==> config.mk <==
export PLATFORM = asap7
export DESIGN_NAME = afifo_rd_ctrl
export DESIGN_NICKNAME = d
export VERILOG_FILES = /design/src/rtl/afifo_rd_ctrl.sv
export SDC_FILE = /design/constraint.sdc
export NUM_CORES = 1
export LEC_CHECK = 0
export ABC_AREA = 1
export CORE_AREA = 1 1 9.4 9.6
export CORNER = TC
export CTS_CLUSTER_DIAMETER = 10
export DETAILED_ROUTE_END_ITERATION = 7
export DIE_AREA = 0 0 10.4 10.6
export DONT_BUFFER_PORTS = 1
export PLACE_DENSITY_LB_ADDON = 0.2
export SYNTH_ARGS = -nofsm -noshare
export SYNTH_HDL_FRONTEND = slang
export SYNTH_SLANG_ARGS = --single-unit
export TNS_END_PERCENT = 20
==> constraint.sdc <==
# times in ps, capacitances in fF
create_clock -name rclk -period 600 [get_ports rclk]
set_input_delay 30 -clock rclk [delete_from_list [all_inputs] [get_ports rclk]]
set_output_delay 30 -clock rclk [all_outputs]
set_load 1 [all_outputs]
==> src/rtl/afifo_rd_ctrl.sv <==
// afifo_rd_ctrl
// Read-side controller of the asynchronous FIFO (rclk domain).
// Compares the synchronized Gray write pointer against the local read
// pointer, issues memory reads, and captures returned data into a 2-entry
// output buffer that feeds a valid/ready consumer. It also exports the
// registered Gray read pointer for the write-domain synchronizer.
//
// Optional feature macro: AFIFO_RD_BYPASS_EN
//   defined   : returned data reaches dout combinationally when the buffer is empty
//   undefined : dout/dout_valid come from registers only
//
// Ports
//   rclk            read-domain clock
//   rrst            asynchronous active-high reset
//   rsrst           synchronous active-high soft reset
//   rq2_wptr_gray   write pointer, Gray, already synchronized to rclk
//   ram_ren         memory read enable
//   ram_raddr       memory read address
//   ram_rdata_valid read data valid, one cycle after ram_ren
//   ram_rdata       read data
//   dout_valid      output word valid
//   dout            output word
//   dout_ready      consumer accepts the word
//   rptr_gray       registered Gray read pointer
//   rempty          no unread words remain in memory
//   rlevel          words in memory not yet read (0..DEPTH)

module afifo_rd_ctrl #(
  parameter int unsigned DW    = 12,
  parameter int unsigned DEPTH = 16,
  parameter int unsigned AW    = $clog2(DEPTH)
) (
  input  logic          rclk,
  input  logic          rrst,
  input  logic          rsrst,
  input  logic [AW:0]   rq2_wptr_gray,
  output logic          ram_ren,
  output logic [AW-1:0] ram_raddr,
  input  logic          ram_rdata_valid,
  input  logic [DW-1:0] ram_rdata,
  output logic          dout_valid,
  output logic [DW-1:0] dout,
  input  logic          dout_ready,
  output logic [AW:0]   rptr_gray,
  output logic          rempty,
  output logic [AW:0]   rlevel
);

  localparam int unsigned PW = AW + 1;

  // Registered state
  logic [PW-1:0] rptr_bin_q;
  logic [1:0]    occ_q;
  logic          inflight_q;
  logic [DW-1:0] head_q;
  logic [DW-1:0] tail_q;

  // Next-state values
  logic [PW-1:0] rptr_bin_d;
  logic [PW-1:0] rptr_gray_d;
  logic [1:0]    occ_d;
  logic          inflight_d;
  logic [DW-1:0] head_d;
  logic [DW-1:0] tail_d;

  logic [PW-1:0] wptr_bin;
  logic          pop;
  logic          push;
  logic [2:0]    outstanding;

  // Gray to binary: each binary bit is the XOR of all Gray bits at or above it
  always_comb begin
    wptr_bin = '0;
    for (int unsigned i = 0; i < PW; i++) begin
      wptr_bin[i] = ^(rq2_wptr_gray >> i);
    end
  end

  assign rempty    = (rptr_bin_q == wptr_bin);
  assign rlevel    = wptr_bin - rptr_bin_q;
  assign ram_raddr = rptr_bin_q[AW-1:0];

  // Returning data is dropped while soft reset is active
  assign push = ram_rdata_valid & inflight_q & ~rsrst;
  assign pop  = dout_valid & dout_ready;

  // Output presentation
`ifdef AFIFO_RD_BYPASS_EN
  logic byp;
  assign byp        = (occ_q == 2'd0) & push;
  assign dout_valid = (occ_q != 2'd0) | byp;
  assign dout       = byp ? ram_rdata : head_q;
`else
  assign dout_valid = (occ_q != 2'd0);
  assign dout       = head_q;
`endif

  // Words buffered or in flight once this cycle's pop is taken out
  assign outstanding = 3'(occ_q) + 3'(inflight_q) - 3'(pop);

  assign ram_ren = ~rempty & ~rsrst & ~rrst & (outstanding < 3'd2);

  // Next-state logic for pointer, in-flight flag and output buffer
  always_comb begin
    rptr_bin_d = rptr_bin_q;
    occ_d      = occ_q;
    inflight_d = inflight_q;
    head_d     = head_q;
    tail_d     = tail_q;

    if (rsrst) begin
      rptr_bin_d = '0;
      occ_d      = 2'd0;
      inflight_d = 1'b0;
      head_d     = '0;
      tail_d     = '0;
    end else begin
      if (ram_ren) begin
        rptr_bin_d = rptr_bin_q + PW'(1);
      end

      // A new issue keeps the flag set even if the previous read returns now
      if (ram_ren) begin
        inflight_d = 1'b1;
      end else if (push) begin
        inflight_d = 1'b0;
      end

      // head_q is the word on dout, tail_q the word queued behind it
      case ({push, pop})
        2'b10: begin
          if (occ_q == 2'd0) begin
            head_d = ram_rdata;
          end else begin
            tail_d = ram_rdata;
          end
          occ_d = occ_q + 2'd1;
        end
        2'b01: begin
          head_d = tail_q;
          occ_d  = occ_q - 2'd1;
        end
        2'b11: begin
          // occ_q == 0 only with bypass: the word passes straight through
          if (occ_q == 2'd2) begin
            head_d = tail_q;
            tail_d = ram_rdata;
          end else if (occ_q == 2'd1) begin
            head_d = ram_rdata;
          end
        end
        default: begin
        end
      endcase
    end

    rptr_gray_d = rptr_bin_d ^ (rptr_bin_d >> 1);
  end

  // State register
  always_ff @(posedge rclk or posedge rrst) begin
    if (rrst) begin
      rptr_bin_q <= '0;
      rptr_gray  <= '0;
      occ_q      <= 2'd0;
      inflight_q <= 1'b0;
      head_q     <= '0;
      tail_q     <= '0;
    end else begin
      rptr_bin_q <= rptr_bin_d;
      rptr_gray  <= rptr_gray_d;
      occ_q      <= occ_d;
      inflight_q <= inflight_d;
      head_q     <= head_d;
      tail_q     <= tail_d;
    end
  end

`ifndef SYNTHESIS
  // Buffered plus in-flight words never exceed the buffer capacity
  always @(posedge rclk) begin
    if (!rrst) begin
      assert (3'(occ_q) + 3'(inflight_q) <= 3'd2)
        else $error("afifo_rd_ctrl: occupancy plus in-flight exceeds 2");
    end
  end
`endif

endmodule

==> summary.txt, run 1 <==
Status
  • Outcome: finished, final reports clean

Routing
  • M2 WL: 224 um
  • Sum of M3 wire segment lengths after detailed routing: roughly 300 um
  • Routed length on M4: approximately 69 um
  • Number of optimization iterations in the first detailed-route pass: 3
  • DRC viols: 0
  • Total number of vias: 2281
  • Antenna Nets Post-Route: 0
  • DRT Wirelength: 622 um
  • Number of DRC markers after the initial detailed-route iteration: 55
  • Average routed wire per standard cell: between 1.5 and 2 um
  • Highest routed metal layer: M5
  • Vias/cell: 6.07

Synth
  • Share of synthesized cell area in and, or, nand and nor gates: 17.0%
  • Number of synthesized register bits: 36
  • Number of library cell types mapped by synthesis: 26
  • Number of standard cells after synthesis: 253
  • Compound-gate portion of the synthesized area: 21.4%
  • Primary flip-flop cell chosen by synthesis mapping: DFFASRHQNx1
  • Proportion of synthesized flip-flops having asynchronous set or reset: 100%
  • Seq/Total Area, Yosys: 40.5%
  • Yosys warning total: 1
  • Dominant combinational cell family by area after synthesis: compound AO/OA/AOI/OAI gates
  • Synthesized area: 33.7 um^2
  • Adder-cell area share of the yosys netlist: 1.21%
  • Post-synthesis xor/xnor area fraction: 9.26%
  • Post-synthesis area per instance: 0.133 um^2

Placement
  • Number of buffers inserted by port buffering: 0
  • Post-detail-place hpwl: 481 um
  • Number of placed instances with taps included: 339
  • Final weighted congestion in routability-driven placement: 0.564

Worst setup path
  • Worst Path Max Fanout: 6
  • WS Path Type: flip-flop to primary output
  • CP Capture Type: primary output
  • Data arrival, critical path: 329 ps
  • Kind of start point of the critical path: flip-flop
  • Required time at the endpoint of the critical path: 570 ps

STA
  • Period utilization: 59.8%
  • Minimum hold slack: ~11 ps
  • Slew @ Worst Pin: 127 ps
  • Final count of hold timing violations: 0
  • Sum Neg Setup Slack: 0 ps
  • Setup repair after global routing missed its margin: false
  • Time the worst path needs with I/O delays and setup: 359 ps
  • Slew Limit Fails: 0
  • Slew headroom: around 60%
  • F_max: ~2.8 GHz
  • Final setup skew: 4.79 ps
  • Total setup violations reported at the end of the flow: 0

Clock network
  • PostCTS Resize Cnt: 0
  • Depth of the CTS H-tree: 2
  • Clock slew at the register clock pins of the worst setup and hold paths: between 30 and 40 ps
  • Longest Clk Path Bufs: 2
  • Inserted Clock Buffers: 5
  • CTS Root Buffer Type: BUFx2
  • Later-pin clock latency in the skew report: 52 ps
  • Clock sink total: 36
  • CTS tree: done

Finish
  • Area delta synth->final: 15.9%
  • Core Util, Final: 55.8%
  • N_diodes: 0
  • Number of nets at the end of the flow: 337
  • Fraction of final layout cells with drive strength greater than 1: between 20% and 30%
  • Non-filler instance count after layout: 376

GRT
  • Pin count of the biggest net entering global routing: 27
  • Overall overflow remaining after global route: 0
  • Via count of the first global-routing pass: between 2000 and 2500
  • First-pass GRT wire length: 1.05 mm
  • Overall global routing resource usage: 7.30%

Job
  • Max_cap viols: 0

Power and ir drop
  • Power density normalized to cell area: 6120 mW/mm^2
  • Lkg Pwr: 24.1 nW
  • Worst VDD drop: 1.11 mV

Die
  • Die span in x: 10.4 um
  • Overall die area: 110 um^2
  • Core area: ~70 um^2
  • I/O Pins: 51
  • Die boundary height: 10.6 um
  • Placement row count: 31
  • Initial standard-cell utilization of the core: 48.1%

Worst hold path
  • Min-delay worst type: primary input to flip-flop
## what timing repair did
action                                 4_1_cts  5_1_grt
hold buffers                                29        0
setup buffers                                0        0
endpoints found under the hold margin       46        0
## through the flow
| stage | power (mW) | setup slack (ps) | cell area, um^2 |
|---|---|---|---|
| 6_report | 0.239 | 241 | 39.1 |
| 5_1_grt | 0.251 | 223 | 39.1 |
| 4_1_cts | 0.241 | 234 | 39.1 |
| 3_5_place_dp | 0.196 | 269 | 36.2 |
| 3_3_place_gp | 0.195 | 280 | 36.2 |
| 2_1_floorplan | 0.188 | 310 | 35.2 |
## power by group
group	internal, mW	switching, mW	total (mW)
sequential	0.0756	0.0118	0.0874
combinational	0.0457	0.0645	0.110
clock	0.0177	0.0238	0.0416
total	0.139	0.100	0.239
## registers in the layout, indices dropped and copies added, names as in the netlist
| signal | cells |
|---|---|
| rptr_gray | 4 |
| inflight_q | 1 |
| tail_q | 12 |
| rptr_bin_q | 5 |
| dout | 12 |
| occ_q | 2 |
## layout make-up
class | count | area [um^2]
clock buffers | 7 | 0.642
clock inverters | 1 | 0.0729
fillers | 414 | 31.0
inverters | 59 | 2.64
multi-input cells | 145 | 16.5
flip-flops and latches | 36 | 13.6
well taps | 62 | 1.81
tie cells | 36 | 1.57
repair buffers | 30 | 2.20
## kinds of logic (layout without fill, tap and decap cells)
kind of cell,Yosys count,after routing
AOI/OAI and AO/OA,65,65
and+or+nand+nor,59,59
adders and majority gates,2,2
xor gates and xnor gates,19,19
buffers and inverters,71,97
other,1,36
DFF,36,36
## worst max-delay path, stage by stage (launching register included)
cell and delay [ps]:
DFFASRHQNx1 92, INVx1 32, OAI21x1 23, INVx1 21, FAx1 26, INVx1 20
FAx1 22, XOR2x2 41
## placed cells by master (no fill, tap or decap), types with 2 or more instances in the layout
cell	synthesis	layout
INVx1	57	57
AOI21x1	12	12
NAND2x1	26	26
FAx1	2	2
XOR2x1	4	4
OAI21x1	10	10
NOR2x1	15	15
AND2x2	7	7
NOR2x2	2	2
XOR2x2	12	12
DFFASRHQNx1	36	36
NAND2x2	8	8
OA21x2	2	2
XNOR2x2	2	2
AO32x1	24	24
AO21x1	14	14
BUFx2	11	35
TIEHIx1	1	36
## worst paths after layout
kind	cells past startpoint	startpoint	slack [ps]	endpoint
min in group asynchronous	4	rrst	18	tail_q[11]$_DFFE_PP0P_
hold reg to reg	1	inflight_q$_DFFE_PP0P_	63	inflight_q$_DFFE_PP0P_
setup / recovery	7	rptr_bin_q[0]$_DFF_PP0_	241	rlevel[3]
hold / removal	3	ram_rdata[2]	11	dout[2]$_DFFE_PP0P_
max in group asynchronous	4	rrst	544	dout[8]$_DFFE_PP0P_
setup reg to reg	7	inflight_q$_DFFE_PP0P_	249	tail_q[0]$_DFFE_PP0P_
## layer usage
metal  vias up  global-route usage (%)
M1         878                       -
M2        1248                    15.2
M3         127                    15.1
M4          28                    3.41
M5           0                    1.85
M6           0                       0
M7           -                       0
## cell usage after synthesis (2+ instances only)
cell / n / area share [%]
XNOR2x2: 2 / 0.95
XOR2x2: 12 / 5.7
OA21x2: 2 / 0.61
DFFASRHQNx1: 36 / 41
AOI21x1: 12 / 4.2
BUFx2: 11 / 2.4
NAND2x1: 26 / 6.8
INVx1: 57 / 7.4
AO21x1: 14 / 3.6
NOR2x2: 2 / 0.87
FAx1: 2 / 1.2
XOR2x1: 4 / 2.1
AO32x1: 24 / 8.3
NAND2x2: 8 / 3.5
AND2x2: 7 / 1.8
OAI21x1: 10 / 3.5
NOR2x1: 15 / 3.9
No activity file was read; power rests on OpenSTA's default activity.
==> run 2, diff against run 1 <==
- ABC_AREA: 1 -> 0
- clock period: 600 -> 320 ps (I/O delays scaled with it)
==> run 2 against run 1 <==
The flow now finishes with violations (setup timing). Critical path depth is 2 higher. Area after synthesis is 0.17% lower. Clock skew is 0.47 ps higher. Routed wire length is 3.7% higher. Cell area is 6.4% higher.
==> summary.txt, run 2 <==
Routing
  • Average routed wire per standard cell: 1.58 um (-4.4%)
  • Number of optimization iterations in the first detailed-route pass: 2 (-1)
  • DRT Wirelength: 645 um (+3.7%)
  • M2 WL: 238 um (+6.3%)
  • Sum of M3 wire segment lengths after detailed routing: 314 um (+1.9%)
  • Total number of vias: 2458 (+7.8%)
  • Vias/cell: 6.02 (-0.69%)
  • Number of DRC markers after the initial detailed-route iteration: 38 (-31%)
  • DRC viols: 0 (unchanged)
  • Antenna Nets Post-Route: 0 (unchanged)
  • Routed length on M4: 63 um (-8.7%)

STA
  • Sum Neg Setup Slack: -63.5 ps (-63.5 ps)
  • Time the worst path needs with I/O delays and setup: 338 ps
  • Setup slack of the critical path after layout: -18.0 ps (-259 ps)
  • Slew headroom: 65.2% (+4.9 points)
  • Final setup skew: 5.26 ps (+0.471 ps)
  • F_max: a little under 3 GHz
  • Final count of hold timing violations: 0 (unchanged)
  • Slew Limit Fails: 0 (unchanged)
  • Slew @ Worst Pin: 111 ps (-15.5 ps)
  • Period utilization: 106%
  • Total setup violations reported at the end of the flow: 6 (+6)
  • Setup repair after global routing missed its margin: true

Worst setup path
  • Critical path, cell by cell: BUFx6f > INVx3 > AND2x4 > FAx1 > INVx1 > BUFx3 > OAI21x1 > OA211x2 > XNOR2x2
  • Worst Path Max Fanout: 2 (-4)
  • Data arrival, critical path: 322 ps (-7 ps)
  • Terminus of the critical flop-to-flop path: rptr_gray[2]$_DFF_PP0_
  • Setup slack on the worst flop-to-flop path: -6 ps (-255 ps)
  • Logic depth of the worst setup path including buffers: 9 (+2)
  • WS Path Type: flip-flop to primary output
  • Start of the worst register-to-register path: rptr_bin_q[0]$_DFF_PP0_
  • Kind of start point of the critical path: flip-flop
  • Kind of cell adding the most delay to the critical path: buffers and inverters
  • Required time at the endpoint of the critical path: 304 ps (-266 ps)
  • CP Capture Type: primary output
  • Critical path buffer and inverter count: 4 (+1)
  • Worst Reg-to-Reg Cells: 9 (+2)
  • Largest incremental delay on the critical path: 73 ps (-19 ps)
  • CP max-delay cell: DFFASRHQNx1

Clock network
  • Inserted Clock Buffers: 5 (unchanged)
  • Depth of the CTS H-tree: 2 (unchanged)
  • CTS tree: done
  • Clock slew at the register clock pins of the worst setup and hold paths: 37 ps (+2 ps)
  • CTS Root Buffer Type: BUFx2
  • Longest Clk Path Bufs: 2 (unchanged)
  • Clock sink total: 36 (unchanged)
  • Later-pin clock latency in the skew report: 53 ps (about the same)

GRT
  • First-pass GRT wire length: 1.08 mm (+3.1%)
  • Via count of the first global-routing pass: 2366 (+2.1%)
  • Overall global routing resource usage: 7.47% (+0.17 points)
  • Overall overflow remaining after global route: 0 (unchanged)
  • Pin count of the biggest net entering global routing: 37 (+37%)

Synth
  • Number of library cell types mapped by synthesis: 34 (+31%)
  • Number of synthesized register bits: 36 (unchanged)
  • Share of synthesized cell area in and, or, nand and nor gates: 19.2% (+2.2 points)
  • Leading post-synthesis cells by instance count: INVx1, DFFASRHQNx1, AO21x1, NOR2x1
  • Post-synth top area cell: DFFASRHQNx1
  • Post-synthesis area per instance: 0.131 um^2 (-1.7%)
  • Yosys warning total: 1 (unchanged)
  • Seq/Total Area, Yosys: 40.6% (+0.070 points)
  • Post-synthesis xor/xnor area fraction: 6.81% (-2.5 points)
  • Number of standard cells after synthesis: 257 (+1.6%)
  • Synthesized area: 33.6 um^2 (-0.17%)
  • Dominant combinational cell family by area after synthesis: compound AO/OA/AOI/OAI gates
  • Most common cell in the synthesized netlist: INVx1
  • Compound-gate portion of the synthesized area: 22.1% (+0.73 points)
  • Primary flip-flop cell chosen by synthesis mapping: DFFASRHQNx1
  • Fraction of synthesized cell area taken by the top area cell type: 40.6% (+0.070 points)
  • Adder-cell area share of the yosys netlist: 1.21% (+0.0021 points)
  • Synth top area cells: DFFASRHQNx1, AO21x1, INVx1
  • Proportion of synthesized flip-flops having asynchronous set or reset: 100% (unchanged)

Finish
  • Number of nets at the end of the flow: 369 (+9.5%)
  • Area delta synth->final: 23.6%
  • Filler instances: 389 (-6.0%)
  • Total area of sequential cells: 13.6 um^2 (unchanged)
  • Leading cell types in the layout, fill and taps excluded: BUFx2, INVx1, DFFASRHQNx1, TIEHIx1, AO21x1
  • Leading cell type in the layout, fill and taps excluded: BUFx2
  • Design area: 41.6 um^2 (+6.4%)
  • Area of combinational cells with multiple inputs: 16.7 um^2 (+1.2%)
  • Fraction of final layout cells with drive strength greater than 1: 32.7% (+9.1 points)
  • N_diodes: 0 (unchanged)

Power and ir drop
  • Switching share of power: 36.6% (-5.3 points)
  • Worst VDD drop: 1.36 mV (+22%)
  • Share of power burned in registers: 36.2% (-0.3 points)
  • Power density normalized to cell area: 6280 mW/mm^2 (+2.6%)
  • Part of the total power dissipated in the clock network: 30.3% (+13 points)
  • Sw Pwr: 0.0955 mW (-4.6%)
  • Total Power: 0.261 mW (+9.2%)
  • Lkg Pwr: 30.1 nW (+25%)
  • Internal power component: 0.166 mW (+19%)
  • Combinational Power Share: 33.5% (-13 points)

Die
  • I/O Pins: 51 (unchanged)
  • Die boundary height: 10.6 um (unchanged)
  • Die span in x: 10.4 um (unchanged)
  • Core area: 70.1 um^2 (unchanged)
  • Placement row count: 31 (unchanged)
  • Initial standard-cell utilization of the core: 48.0% (-0.083 points)
  • Overall die area: 110 um^2 (unchanged)

Placement
  • Final weighted congestion in routability-driven placement: 0.504 (-11%)
  • Placed standard-cell area: 36.9 um^2 (+1.9%)
  • Number of buffers inserted by port buffering: 0 (unchanged)
  • Post-detail-place hpwl: 456 um (-5.2%)

Worst hold path
  • Cell depth of the worst min-delay path: 3 (unchanged)
  • Min-delay worst type: primary input to flip-flop
  • Endpoint of the worst hold-timing path: tail_q[8]$_DFFE_PP0P_
  • Hold Crit Start: rsrst

Job
  • Max_cap viols: 0 (unchanged)

Status
  • Failing checks: setup timing
  • Outcome: finished, violations left
[run 2: cell count changes after synthesis, sizes merged, moves of 7 or more]
cell / change
XOR2: -12
AO32: -24
AO22: +12
NAND2: -26
INV: -15
AO21: +22
AND3: +16
XNOR2: +7
AOI21: -10
[run 2: worst reg2reg max path: stages (launching register included)]
cell and delay, ps:
DFFASRHQNx1 73, BUFx3 27, XNOR2x1 20, XNOR2x2 30, XNOR2x2 38, AOI21x1 21
AO21x2 29, BUFx6f 24, OA211x2 27, OA21x2 20
[run 2: timing repair]
item	CTS	global route
hold endpoints to repair	65	0
pin swaps	5	8
hold buffers	45	0
gates resized for setup	5	1
setup buffers	5	0
endpoints found under the setup margin	4	10
[run 2: kinds of logic (layout without fill, tap and decap cells)]
| logic type | count (synthesis) | count (layout) |
|---|---|---|
| buffers and inverters | 62 | 116 |
| AND/OR/NAND/NOR | 71 | 71 |
| flip-flops | 36 | 36 |
| XOR/XNOR | 14 | 14 |
| adder cells (fa/ha/maj) | 2 | 2 |
| other | 1 | 36 |
| AO/OA/AOI/OAI | 71 | 71 |
[run 2: area by class of cell]
class / instances / area share [%]
Clock buffer: 6 / 1.37
Clock inverter: 2 / 0.386
Inverter: 44 / 4.74
Multi-Input combinational cell: 158 / 40.1
Sequential cell: 36 / 32.8
Tap cell: 62 / 4.35
Tie cell: 36 / 3.79
Timing Repair Buffer: 64 / 12.5
[run 2: worst max-delay path by stage]
stage                                 start        end
floorplan                  rq2_wptr_gray[3]  rlevel[3]
global placement           rq2_wptr_gray[3]  rlevel[3]
detailed placement         rq2_wptr_gray[3]  rlevel[3]
CTS                 rptr_bin_q[0]$_DFF_PP0_  rlevel[4]
global route        rptr_bin_q[0]$_DFF_PP0_  rlevel[4]
finish              rptr_bin_q[0]$_DFF_PP0_  rlevel[4]
[run 2: per-stage QoR]
step                util (%)  worst slack (ps)  hold slack (ps)  instances
global route            59.3             -31.2             1.07        408
CTS                     59.3             -18.7             2.78        408
finish                  59.3             -18.0             4.70        408
floorplan                  -             -22.6             22.7        292
global placement        52.7             -15.7             22.9        350
detailed placement      52.7             -19.9             23.4        350
[run 2: metal layers]
layer | GRT usage [%] | part of all wire (%) | vias up
M7 | 0 | 0 | -
M6 | 0 | 0 | 0
M5 | 2.42 | 4.5 | 0
M4 | 2.61 | 9.8 | 29
M3 | 15.2 | 49 | 141
M2 | 16.2 | 37 | 1321
M1 | - | - | 967
[run 2: power groups by stage]
stage	sequential, mW	combinational (mW)	clock [mW]
2_1_floorplan	0.0966	0.0662	0
3_3_place_gp	0.0977	0.0737	0
3_5_place_dp	0.0977	0.0742	0
4_1_cts	0.0945	0.0878	0.0804
5_1_grt	0.0949	0.0925	0.0838
6_report	0.0945	0.0873	0.0792
==> run 3, diff against run 2 <==
- CORE_AREA: 1 1 9.4 9.6 -> 1 1 11.7 7.7
- DIE_AREA: 0 0 10.4 10.6 -> 0 0 12.7 8.7
==> run 3 against run 2 <==
The flow still finishes with violations (setup timing). Global-route usage up 0.12 points. Clock skew down 2.0 ps. Combinational power increased by 2%. Register-to-register slack better by 2 ps. Critical path depth grew 1. Cell area down 0.32%. Cell count down 3.2%. Flip-flop and latch count is the same. Count of clock-buffer cells in the layout up 1. Routed wire length increased by 5.4%. Critical endpoint is now rlevel[3]. Largest cell class unchanged.
==> summary.txt, run 3 (synthesis gave the netlist of run 2 again) <==
Routing
  • DRT Wirelength: 680 um (+5.4%)
  • Total number of vias: 2536 (+3.2%)
  • Average routed wire per standard cell: 1.72 um (+8.9%)
  • Number of DRC markers after the initial detailed-route iteration: 50 (+32%)
  • Vias/cell: 6.42 (+6.6%)
  • Antenna Nets Post-Route: 0 (unchanged)
  • DRC viols: 0 (unchanged)
  • Number of optimization iterations in the first detailed-route pass: 3 (+1)

Die
  • Die boundary height: 8.70 um (-18%)
  • Core area: 68.9 um^2 (-1.6%)
  • Die span in x: 12.7 um (+22%)
  • Placement row count: 24 (-23%)
  • Overall die area: 110 um^2 (+0.23%)
  • Initial standard-cell utilization of the core: 48.8% (+0.78 points)
  • I/O Pins: 51 (unchanged)

GRT
  • Pin count of the biggest net entering global routing: 37 (unchanged)
  • Overall global routing resource usage: 7.58% (+0.12 points)
  • First-pass GRT wire length: 1.07 mm (-0.56%)
  • Via count of the first global-routing pass: 2132 (-9.9%)
  • Overall overflow remaining after global route: 0 (unchanged)

Worst setup path
  • CP max-delay cell: XNOR2x2
  • Critical path buffer and inverter count: 1 (-3)
  • Top cell by count, worst path: XNOR2x2
  • Logic depth of the worst setup path including buffers: 10 (+1)
  • Crit path to: rlevel[3]
  • CP Capture Type: primary output
  • Terminus of the critical flop-to-flop path: rptr_bin_q[1]$_DFF_PP0_
  • Required time at the endpoint of the critical path: 304 ps (about the same)
  • Kind of cell adding the most delay to the critical path: XOR/XNOR gates
  • Data arrival, critical path: 321 ps (about the same)
  • WS Path Type: primary input to primary output
  • Worst Path Max Fanout: 4 (+2)
  • Worst Reg-to-Reg Cells: 10 (+1)
  • Kind of start point of the critical path: primary input
  • Setup slack on the worst flop-to-flop path: -4 ps (+2 ps)
  • Start of the worst register-to-register path: rptr_bin_q[0]$_DFF_PP0_
  • Critical path, cell by cell: XOR2x2 > XOR2x1 > XNOR2x2 > XOR2x2 > AND2x4 > FAx1 > INVx1 > FAx1 > XNOR2x2 > XNOR2x2
  • Launching element of the worst setup path: rq2_wptr_gray[3]
  • Largest incremental delay on the critical path: 43 ps (-30 ps)

Clock network
  • Inserted Clock Buffers: 5 (unchanged)
  • Later-pin clock latency in the skew report: 54 ps (about the same)
  • Depth of the CTS H-tree: 2 (unchanged)
  • Clock slew at the register clock pins of the worst setup and hold paths: 20 ps (-18 ps)
  • Clock sink total: 36 (unchanged)
  • CTS Root Buffer Type: BUFx4
  • Longest Clk Path Bufs: 2 (unchanged)
  • CTS tree: done

Power and ir drop
  • Lkg Pwr: 30.4 nW (+1.2%)
  • Sw Pwr: 0.0894 mW (-6.4%)
  • Combinational Power Share: 32.4% (-1.1 points)
  • Internal power component: 0.184 mW (+11%)
  • Part of the total power dissipated in the clock network: 32.8% (+2.5 points)
  • Share of power burned in registers: 34.7% (-1.5 points)
  • Switching share of power: 32.7% (-3.9 points)
  • Power density normalized to cell area: 6600 mW/mm^2 (+5.1%)
  • Worst VDD drop: 2.57 mV (+89%)

STA
  • Setup slack of the critical path after layout: -17.1 ps (+0.868 ps)
  • Period utilization: 105% (-0.27 points)
  • Setup repair after global routing missed its margin: true
  • Slew @ Worst Pin: 119 ps (+7.61 ps)
  • Slew Limit Fails: 0 (unchanged)
  • Total setup violations reported at the end of the flow: 5 (-1)
  • Minimum hold slack: 1.77 ps (-2.93 ps)
  • F_max: 2.97 GHz (+0.26%)
  • Slew headroom: 62.9% (-2.4 points)
  • Final setup skew: 3.21 ps (-2.05 ps)
  • Time the worst path needs with I/O delays and setup: 337 ps (-0.868 ps)
  • Final count of hold timing violations: 0 (unchanged)

Worst hold path
  • Min-delay worst type: primary input to flip-flop
  • Hold Crit Start: ram_rdata[2]

Finish
  • Leading cell types in the layout, fill and taps excluded: BUFx2, INVx1, DFFASRHQNx1, TIEHIx1, AO21x1
  • Fraction of final layout cells with drive strength greater than 1: 32.9% (+0.19 points)
  • Core Util, Final: 60.1% (+0.78 points)
  • Leading cell type in the layout, fill and taps excluded: BUFx2
  • N_diodes: 0 (unchanged)
  • Number of nets at the end of the flow: 371 (+0.54%)
  • Area delta synth->final: 23.2%

Placement
  • Number of buffers inserted by port buffering: 0 (unchanged)
  • Final weighted congestion in routability-driven placement: 0.554 (+9.9%)
  • Post-detail-place hpwl: 489 um (+7.3%)

Status
  • Outcome: finished, violations left
  • Failing checks: setup timing

Job
  • Max_cap viols: 0 (unchanged)
run 3: power groups by stage:
| stage | logic (mW) | clock network (mW) | registers [mW] |
|---|---|---|---|
| 2_1_floorplan | 0.0662 | 0 | 0.0966 |
| 3_5_place_dp | 0.0755 | 0 | 0.0976 |
| 6_report | 0.0887 | 0.0898 | 0.0951 |
| 3_3_place_gp | 0.0752 | 0 | 0.0976 |
| 4_1_cts | 0.0891 | 0.0919 | 0.0951 |
| 5_1_grt | 0.0934 | 0.0962 | 0.0953 |
run 3: per-stage QoR:
step           instances  setup WS [ps]  area, um^2  power (mW)  TNS, ps
2_1_floorplan        292          -22.6        35.2       0.163    -44.0
3_3_place_gp         338          -11.0        36.6       0.173    -19.4
3_5_place_dp         338          -15.0        36.6       0.173    -25.5
4_1_cts              395          -20.2        41.4       0.276    -41.7
5_1_grt              395          -25.8        41.4       0.285    -91.6
6_report             395          -17.1        41.4       0.274    -43.7
run 3: worst min-delay path by stage:
stage               cells past startpoint                     to  slack (ps)
floorplan                               1  tail_q[0]$_DFFE_PP0P_          23
global placement                        1  tail_q[1]$_DFFE_PP0P_          23
detailed placement                      1  tail_q[1]$_DFFE_PP0P_          23
CTS                                     3    dout[1]$_DFFE_PP0P_         0.6
global route                            3    dout[1]$_DFFE_PP0P_           1
finish                                  3    dout[2]$_DFFE_PP0P_           2
run 3: layer usage:
metal / global-route usage, % / vias up / wire length (um)
M1: - / 971 / -
M3: 11.1 / 187 / 259
M4: 3.18 / 41 / 93
M5: 2.64 / 0 / 33
M2: 20.8 / 1337 / 294
M6: 0 / 0 / 0
M7: 0 / - / 0
run 3: cell type report:
| cell class | count | area, um^2 |
|---|---|---|
| clock buffer | 7 | 0.860 |
| fill | 403 | 27.5 |
| inverter | 44 | 1.98 |
| multi-input combinational | 158 | 16.7 |
| sequential | 36 | 13.6 |
| tap | 48 | 1.40 |
| tie | 36 | 1.57 |
| timing repair buffer | 66 | 5.31 |
run 3: worst reg2reg max path: cells and delay by family (launching register included):
kind | cells | stage delay, ps
flops | 1 | 65
compound gates | 4 | 88
xor+xnor | 3 | 89
buf+inv | 3 | 68
run 3: what timing repair did:
item                                   CTS  global route
endpoints found under the hold margin   64             0
setup endpoints to repair                4             9
resized for setup                        7             0
hold buffers                            44             0
pin swaps                                7             6
cloned                                   0             0
setup buffers                            6             0
